File: config.mk
export PLATFORM = asap7
export DESIGN_NAME = ifu_param_flat
export DESIGN_NICKNAME = d
export VERILOG_FILES = /design/src/rtl/ifu_param_if.sv /design/src/rtl/ifu_param.sv /design/src/flat_wrapper.sv
export SDC_FILE = /design/constraint.sdc
export NUM_CORES = 2
export LEC_CHECK = 0
export ABC_AREA = 1
export ABC_CLOCK_PERIOD_IN_PS = 375
export BUFFER_PORTS_ARGS = -buffer_cell BUFx4_ASAP7_75t_R
export CORE_MARGIN = 0.5
export CORE_UTILIZATION = 60
export CORNER = TC
export DETAILED_ROUTE_END_ITERATION = 10
export PLACE_DENSITY = 0.77
export SLEW_MARGIN = 20
export SYNTH_ARGS = -nofsm -noshare
export SYNTH_HDL_FRONTEND = slang
export SYNTH_SLANG_ARGS = --single-unit
File: constraint.sdc
# times in ps, capacitances in fF
create_clock -name CLOCK -period 375 [get_ports CLOCK]
set_clock_uncertainty 20 [all_clocks]
set_input_delay 37.5 -clock CLOCK [delete_from_list [all_inputs] [get_ports CLOCK]]
set_output_delay 37.5 -clock CLOCK [all_outputs]
set_load 10 [all_outputs]
File: src/rtl/ifu_param_if.sv
// Fetch-unit bus: instruction-memory write port, PC redirect request and the
// instruction stream handshake towards decode.
interface ifu_param_if #(
    parameter int XLEN    = 32,
    parameter int INSTR_W = 32,
    parameter int AW      = 6
);
    logic               imem_we;
    logic [AW-1:0]      imem_waddr;
    logic [INSTR_W-1:0] imem_wdata;
    logic               redirect_valid;
    logic [XLEN-1:0]    redirect_pc;
    logic               instr_ready;
    logic               instr_valid;
    logic [INSTR_W-1:0] instr;
    logic [XLEN-1:0]    instr_pc;

    // master: the core side that loads memory, steers the PC and consumes instructions
    modport master (
        output imem_we, imem_waddr, imem_wdata, redirect_valid, redirect_pc, instr_ready,
        input  instr_valid, instr, instr_pc
    );

    // slave: the fetch unit itself
    modport slave (
        input  imem_we, imem_waddr, imem_wdata, redirect_valid, redirect_pc, instr_ready,
        output instr_valid, instr, instr_pc
    );
endinterface

File: src/rtl/ifu_param.sv
// Parametrised instruction fetch unit: PC, loadable instruction memory, valid/ready
// stream with stall, redirect, halt word and sticky fault. IFU_PERF_CNT_EN adds counters.
module ifu_param #(
    parameter int                 XLEN       = 32,
    parameter int                 INSTR_W    = 32,
    parameter int                 IMEM_DEPTH = 64,
    parameter logic [XLEN-1:0]    RESET_PC   = {XLEN{1'b0}},
    parameter logic [INSTR_W-1:0] HALT_ENC   = {INSTR_W{1'b1}}
) (
    input  logic            CLOCK,
    input  logic            RESET,
    ifu_param_if.slave      bus,
`ifdef IFU_PERF_CNT_EN
    output logic [31:0]     fetch_count,
    output logic [31:0]     stall_count,
`endif
    output logic            fault,
    output logic [XLEN-1:0] fault_pc
);
    localparam int              AW         = $clog2(IMEM_DEPTH);
    localparam int              BYTES      = INSTR_W / 8;
    localparam int              S          = $clog2(BYTES);
    localparam logic [XLEN:0]   PC_LIMIT   = (XLEN + 1)'(IMEM_DEPTH * BYTES);
    localparam logic [XLEN-1:0] ALIGN_MASK = XLEN'(BYTES - 1);
    localparam logic [XLEN-1:0] PC_STEP    = XLEN'(BYTES);

    typedef enum logic [1:0] {
        ST_RUN   = 2'd0,
        ST_HALT  = 2'd1,
        ST_FAULT = 2'd2
    } state_t;

    // A fetch address must be word aligned and inside the instruction memory.
    function automatic logic pc_ok(input logic [XLEN-1:0] p);
        return ((p & ALIGN_MASK) == {XLEN{1'b0}}) && ({1'b0, p} < PC_LIMIT);
    endfunction

    logic [INSTR_W-1:0] imem_r [IMEM_DEPTH];

    state_t             state_r, state_s;
    logic [XLEN-1:0]    pc_r, pc_s;
    logic               instr_valid_r, instr_valid_s;
    logic [INSTR_W-1:0] instr_r, instr_s;
    logic [XLEN-1:0]    instr_pc_r, instr_pc_s;
    logic               fault_r, fault_s;
    logic [XLEN-1:0]    fault_pc_r, fault_pc_s;
    logic               load_s;
    logic [INSTR_W-1:0] rd_word_s;

    // Write port; reads are combinational so a same-edge write/load sees the old word.
    always_ff @(posedge CLOCK) begin
        if (bus.imem_we) begin
            imem_r[bus.imem_waddr] <= bus.imem_wdata;
        end
    end

    assign load_s    = (state_r == ST_RUN) && (!instr_valid_r || bus.instr_ready);
    assign rd_word_s = imem_r[pc_r[AW+S-1:S]];

    // Next-state logic: fault detection, then redirect, then slot load.
    always_comb begin
        state_s       = state_r;
        pc_s          = pc_r;
        instr_valid_s = instr_valid_r;
        instr_s       = instr_r;
        instr_pc_s    = instr_pc_r;
        fault_s       = fault_r;
        fault_pc_s    = fault_pc_r;
        case (state_r)
            ST_RUN, ST_HALT: begin
                if (bus.redirect_valid && !pc_ok(bus.redirect_pc)) begin
                    state_s       = ST_FAULT;
                    fault_s       = 1'b1;
                    fault_pc_s    = bus.redirect_pc;
                    instr_valid_s = 1'b0;
                end else if (load_s && !pc_ok(pc_r)) begin
                    state_s       = ST_FAULT;
                    fault_s       = 1'b1;
                    fault_pc_s    = pc_r;
                    instr_valid_s = 1'b0;
                end else if (bus.redirect_valid) begin
                    state_s       = ST_RUN;
                    pc_s          = bus.redirect_pc;
                    instr_valid_s = 1'b0;
                end else if (load_s) begin
                    instr_s       = rd_word_s;
                    instr_pc_s    = pc_r;
                    instr_valid_s = 1'b1;
                    pc_s          = pc_r + PC_STEP;
                    if (rd_word_s == HALT_ENC) begin
                        state_s = ST_HALT;
                    end else begin
                        state_s = ST_RUN;
                    end
                end else if (instr_valid_r && bus.instr_ready) begin
                    // halted: the halt word has been taken and nothing follows it
                    instr_valid_s = 1'b0;
                end else begin
                    instr_valid_s = instr_valid_r;
                end
            end
            ST_FAULT: begin
                instr_valid_s = 1'b0;
            end
            default: begin
                state_s       = ST_FAULT;
                fault_s       = 1'b1;
                fault_pc_s    = pc_r;
                instr_valid_s = 1'b0;
            end
        endcase
    end

    // State and output registers.
    always_ff @(posedge CLOCK) begin
        if (RESET) begin
            state_r       <= ST_RUN;
            pc_r          <= RESET_PC;
            instr_valid_r <= 1'b0;
            instr_r       <= {INSTR_W{1'b0}};
            instr_pc_r    <= {XLEN{1'b0}};
            fault_r       <= 1'b0;
            fault_pc_r    <= {XLEN{1'b0}};
        end else begin
            state_r       <= state_s;
            pc_r          <= pc_s;
            instr_valid_r <= instr_valid_s;
            instr_r       <= instr_s;
            instr_pc_r    <= instr_pc_s;
            fault_r       <= fault_s;
            fault_pc_r    <= fault_pc_s;
        end
    end

    assign bus.instr_valid = instr_valid_r;
    assign bus.instr       = instr_r;
    assign bus.instr_pc    = instr_pc_r;
    assign fault           = fault_r;
    assign fault_pc        = fault_pc_r;

`ifdef IFU_PERF_CNT_EN
    logic [31:0] fetch_count_r, stall_count_r;

    // Saturating handshake counters: accepted instructions and stalled cycles.
    always_ff @(posedge CLOCK) begin
        if (RESET) begin
            fetch_count_r <= 32'd0;
            stall_count_r <= 32'd0;
        end else begin
            if (instr_valid_r && bus.instr_ready && (fetch_count_r != 32'hFFFF_FFFF)) begin
                fetch_count_r <= fetch_count_r + 32'd1;
            end
            if (instr_valid_r && !bus.instr_ready && (stall_count_r != 32'hFFFF_FFFF)) begin
                stall_count_r <= stall_count_r + 32'd1;
            end
        end
    end

    assign fetch_count = fetch_count_r;
    assign stall_count = stall_count_r;
`endif
endmodule
File: src/flat_wrapper.sv
// flat-port wrapper written by rule: the top's interface ports become plain ports
module ifu_param_flat 
#(
    parameter int                 XLEN       = 32,
    parameter int                 INSTR_W    = 32,
    parameter int                 IMEM_DEPTH = 64,
    parameter logic [XLEN-1:0]    RESET_PC   = {XLEN{1'b0}},
    parameter logic [INSTR_W-1:0] HALT_ENC   = {INSTR_W{1'b1}}
)
  (CLOCK, RESET, fault, fault_pc, bus_imem_we, bus_imem_waddr, bus_imem_wdata, bus_redirect_valid, bus_redirect_pc, bus_instr_ready, bus_instr_valid, bus_instr, bus_instr_pc);
  ifu_param_if #(.XLEN(XLEN), .INSTR_W(INSTR_W)) bus_i ();
  input  logic CLOCK;
  input  logic RESET;
  output logic fault;
  output logic [XLEN-1:0] fault_pc;
  input wire logic [$bits(bus_i.imem_we)-1:0] bus_imem_we;
  input wire logic [$bits(bus_i.imem_waddr)-1:0] bus_imem_waddr;
  input wire logic [$bits(bus_i.imem_wdata)-1:0] bus_imem_wdata;
  input wire logic [$bits(bus_i.redirect_valid)-1:0] bus_redirect_valid;
  input wire logic [$bits(bus_i.redirect_pc)-1:0] bus_redirect_pc;
  input wire logic [$bits(bus_i.instr_ready)-1:0] bus_instr_ready;
  output wire logic [$bits(bus_i.instr_valid)-1:0] bus_instr_valid;
  output wire logic [$bits(bus_i.instr)-1:0] bus_instr;
  output wire logic [$bits(bus_i.instr_pc)-1:0] bus_instr_pc;
  assign bus_i.imem_we = bus_imem_we;
  assign bus_i.imem_waddr = bus_imem_waddr;
  assign bus_i.imem_wdata = bus_imem_wdata;
  assign bus_i.redirect_valid = bus_redirect_valid;
  assign bus_i.redirect_pc = bus_redirect_pc;
  assign bus_i.instr_ready = bus_instr_ready;
  assign bus_instr_valid = bus_i.instr_valid;
  assign bus_instr = bus_i.instr;
  assign bus_instr_pc = bus_i.instr_pc;
  ifu_param #(.XLEN(XLEN), .INSTR_W(INSTR_W), .IMEM_DEPTH(IMEM_DEPTH), .RESET_PC(RESET_PC), .HALT_ENC(HALT_ENC)) u_core (.CLOCK(CLOCK), .RESET(RESET), .bus(bus_i), .fault(fault), .fault_pc(fault_pc));
endmodule
* Yosys cells after proc, flatten, opt, wreduce, memory -nomap -nowiden
Memories as Yosys holds them, arrays and structs flattened. A register that Yosys moved wholly into a read port is not among the register bits. Cells that the tools add are included.
Storage, ports and cells: bits in registers 132, memory bits (writable) 2048, memories kept 1
Memories:
- u_core.imem_r | depth 64, bits a word 32, rd ports 1, clocked after Yosys merged registers in 1, wr ports 1, line ifu_param.sv:38 | logic [INSTR_W-1:0] imem_r [IMEM_DEPTH];
Operators by class: add/subtract/negate cells 1, magnitude comparators 2, eq/ne operators 5, muxes and demuxes 20, bitwise operators 5, reduce and logical (&&, ||, !) cells 21
Operators by type and width (count):
- 32-bit two-way mux | 4
- 32-bit zero test | 2
- 32-bit by 9-bit less-than comparator with 1-bit output, second input constant | 2
- 32-bit case mux with 2 select lines | 1
- 32-bit by 3-bit adder with 32-bit output, second input constant | 1
- 32-bit equality test, second input constant | 1
- 6-bit two-way mux | 2
- 2-bit two-way mux | 4
- 1-bit two-way mux | 7
- 1-bit logical AND | 6
- 5-bit by 2-bit inequality test with 1-bit output, second input constant | 1
- 1-bit inverter | 5
- 5-bit AND reduction | 1
- 5-bit OR reduction | 1
- 2-bit case mux with 2 select lines | 1
- 2-bit AND reduction | 2
- 4-bit AND reduction | 1
- 2-bit nonzero test | 2
- 1-bit zero test | 3
- 3-bit by 1-bit inequality test with 1-bit output, second input constant | 1
- 2-bit by 1-bit equality test with 1-bit output, second input constant | 1
- 2-bit equality test, second input constant | 1
- 2-bit zero test | 1
- 1-bit case mux with 2 select lines | 1
- 2 further kinds | 2

* Logic depth before layout (Yosys ltp)
depth in word-level cells 8, depth in mapped cells 16, depth with buffers taken out 14

* Worst setup path after synthesis
Ideal clock, no wire load.
path type reg2reg, from register u_core.instr_valid_r, in the netlist u_core.bus.instr_valid, to register (tool-made name), data arrival time 328.5 ps, required time 334.5 ps, slack 6.0 ps, stages on the path, launching flop included 12, path buffers 1, path through DFFHQNx1 -> INVx1 -> AOI21x1 -> INVx1 -> AOI21x1 -> NOR2x1 -> NAND2x1 -> INVx1 -> AO22x1 -> BUFx3 -> NAND2x1 -> OA211x2
RTL lines:
- from (decl) | line ifu_param.sv:42 | logic instr_valid_r, instr_valid_s;
- from (signal assigned) | line ifu_param.sv:127 | instr_valid_r <= instr_valid_s;

==> results.ini <==
[final_layout]
fillCellCount=12646
final_util_pct=66.8
design_area_um2=1750
antenna_cells=0
area.growth.synth_to_final_pct=10.6
layout.cells.most_common=DFFHQNx1
finish.net_count=13379
drive_gt1_share_pct=24.1
layout_common_cells=DFFHQNx1, NAND2x1, NOR2x1

[power]
power.share.sequential_pct=44.2
p_sw_share_pct=28.6
vdd_ir_drop_max_mv=6.66
p_per_area_nw_per_um2=11500
total_switching_power_mw=5.76
clockPowerShare_pct=30.8
power.combinational.fraction_pct=25.1
cellInternalPower_mw=14.4
p_leak_nw=1720

[hold_path]
min_path_cells=4
min_path_type=in -> reg

[floorplan]
die_w_um=52.3
design.die.area_um2=2740
placement_rows=189
start_util_pct=60.4
core_um2=2620
die_h_um=52.3
floorplan.io_pins=173

[yosys]
synth_xor_xnor_area_share_pct=0.0203
post_synth_num_cell_types=35
synth_compound_gate_area_share_pct=28.8
total_of_warnings_raised_by_yosys=1
avgSynthCellArea_um2=0.123
post_synth_inst_count=12830
synth_async_sr_flop_share_pct=0
synth_top_area_share_pct=40.4
netlist_top_cells_area=DFFHQNx1, NAND2x1, OA21x2
syn-cell-area_um2=1580
post_synth_and_or_nand_nor_area_fraction_pct=21.1
synth_area_leader_cell=DFFHQNx1
dominantRegCellSynth=DFFHQNx1
postSynthRegisterBits=2186
synth-adder-area-share_pct=0
synth_comb_area_leader=compound AO/OA/AOI/OAI gates
postSynthNetCount=12905
seq_area_frac_synth_pct=40.4

[routing]
route.m4.wl_um=7260
route.detailed.drc=0
wl_um=43000
viasPerCell=8.28
drt_iter0_drc=2343
detail_route.wirelength.m2_um=13800
detail-route-antenna-nets=0
wl_per_cell_um=3.08
wl_m3_um=21000
drt_pre_antenna_iters=4
route.vias.total=115634

[critical_path]
timing.critical_path.depth=17
worst_ep_required_time_ps=456
critical_path_arrival_ps=551
most_frequent_cell_on_the_critical_path=AOI21x1
worst_path_largest_cell_delay_ps=85
critPathMaxFanout=12
critical_path.startpoint_type=register
crit_chain=BUFx12f -> BUFx3 -> BUFx12f -> BUFx3 -> BUFx6f -> AOI21x1 -> AOI21x1 -> AOI21x1 -> AOI21x1 -> NAND2x1 -> AOI21x1 -> NOR2x2 -> NOR2x1 -> NAND2x1 -> NOR2x2 -> NAND3x1 -> OAI21x1
reg2regPathDepth=17
largest_delay_share_family_worst_path=simple AND/OR/NAND/NOR gates
cp.buffers_inverters=5
setup.worst_path.end_class=register
slowest_stage=DFFHQNx3
critPathKind=reg -> reg

[global_routing]
gr-total-overflow=0
grt_first_pass_wirelength_um=61200
grt_start_max_net_pins=70
grt_util_all_layers_pct=18.3
vias_in_the_first_global_route=99891

[sta]
final_hold_viol_count=0
post-route-min-period_ps=470
worstMarginPinSlew_ps=265
rsz_0062_raised_after_global_routing=yes
max_slew_margin_pct=17.2
final.setup.worst_slack_ps=-94.8
max_freq_mhz=2130
final-max-slew-violation-count=0
report.final.setup_viol=33
timing.final.crit_share_pct=125

[place]
port-buffer-count=172
dpl_cell_area_um2=1630
dp.final_hpwl_um=28300
gp_congestion=0.609
pre_cts_ws_ps=-103

[run]
cap_violations=0

[clocking]
worst_skew_pair.late_latency_ps=118
numCtsBuffers=114
cts_clk_pin_slew_worst_paths_ps=18
ctsHtreeMaxLevel=3
tritoncts=done
sinks_on_the_clock_net=2186
cts_root_buffer=BUFx16f
cts_buffer_depth=3

[outcome]
violations=setup timing
result_of_the_run=finished, violations left

## synth_stat cells (all sizes together), types with 9 or more instances
cell,n
OR2,17
AOI21,832
OAI21,502
BUF,1084
OA21,1441
NOR2,1661
AND3,116
OR3,70
AND2,58
INV,1364
NAND2,1792
AOI211,54
OAI22,34
AOI22,9
DFFHQN,2186
AO21,1546
NAND3,47
## cell type report
class,count,area (um^2),area share (%)
repair inverters,3,0.423,0.0242
flip-flops and latches,2186,638,36.5
multi-input cells,8196,789,45.2
clock buffers,178,60.4,3.46
inverters,1364,61.1,3.50
well taps,569,16.6,0.950
clock inverters,36,5.21,0.298
repair buffers,1439,175,10.0
## state kept, by name, summed over array words and instances, names as in the netlist, named ones only
| name | flops |
|---|---|
| u_core.fault | 1 |
| u_core.bus.instr_valid | 1 |
| u_core.state_r | 2 |
| u_core.fault_pc | 32 |
| u_core.imem_r | 2048 |
| u_core.pc_r | 32 |
| u_core.bus.instr | 32 |
| u_core.bus.instr_pc | 32 |
## power by group through the flow
stage | logic, mW | clock network (mW) | registers (mW)
finish | 5.04 | 6.19 | 8.89
global route | 5.22 | 6.35 | 8.92
CTS | 4.89 | 6.16 | 8.90
detailed placement | 4.68 | 0 | 9.12
global placement | 4.64 | 0 | 9.11
floorplan | 3.99 | 0 | 9.06
## worst reg2reg max path: cells and delay by family, from the launching register on
kind                   cells  stage delay [ps]
AOI/OAI and AO/OA          6               94
DFF                        1               85
and+or+nand+nor            6              141
buffers and inverters      5              120
## layer usage
layer	global-route usage (%)	vias up	part of all wire (%)
M3	38.2	9303	49
M7	0	-	0.040
M6	0	2	0.079
M1	-	41863	-
M2	43.1	63765	32
M4	5.30	679	17
M5	2.61	22	2.1
## cells by family (layout without fill, tap and decap cells)
logic type | Yosys count | in the layout
AOI/OAI and AO/OA | 4429 | 4429
and+or+nand+nor | 3765 | 3765
buffers and inverters | 2448 | 3020
DFF | 2186 | 2186
xor gates and xnor gates | 2 | 2
## path summary, 6_finish.rpt
| path | start | to | slack, ps |
|---|---|---|---|
| setup / recovery | register | u_core.state_r[0]$_SDFFE_PP0P_ | -95 |
| setup reg to reg | register | u_core.state_r[0]$_SDFFE_PP0P_ | -95 |
| hold reg to reg | u_core.bus.instr_pc[1]$_SDFFE_PP0P_ | u_core.bus.instr_pc[1]$_SDFFE_PP0P_ | 40 |
| hold / removal | bus_imem_wdata[31] | u_core.imem_r[8][31]$_DFFE_PP_ | 17 |
## per-stage QoR
stage | setup TNS [ps] | std cells | hold WS (ps) | power [mW]
after floorplan | 0 | 12830 | 28.3 | 13.1
after global placement | -1281 | 13409 | 40.0 | 13.8
after detailed placement | -1345 | 13409 | 40.1 | 13.8
after CTS | -1308 | 13917 | 0.000500 | 20.0
after global routing | -1962 | 13971 | 12.7 | 20.5
final | -1632 | 13971 | 17.5 | 20.1
## what timing repair did
action | CTS | global route
gates cloned | 20 | 14
setup endpoints to repair | 33 | 41
pin swaps | 41 | 69
resized for setup | 172 | 135
hold endpoints to repair | 1230 | 0
setup buffers | 32 | 41
hold buffers | 242 | 0
Note: power is estimated with default switching activity, not from simulation.
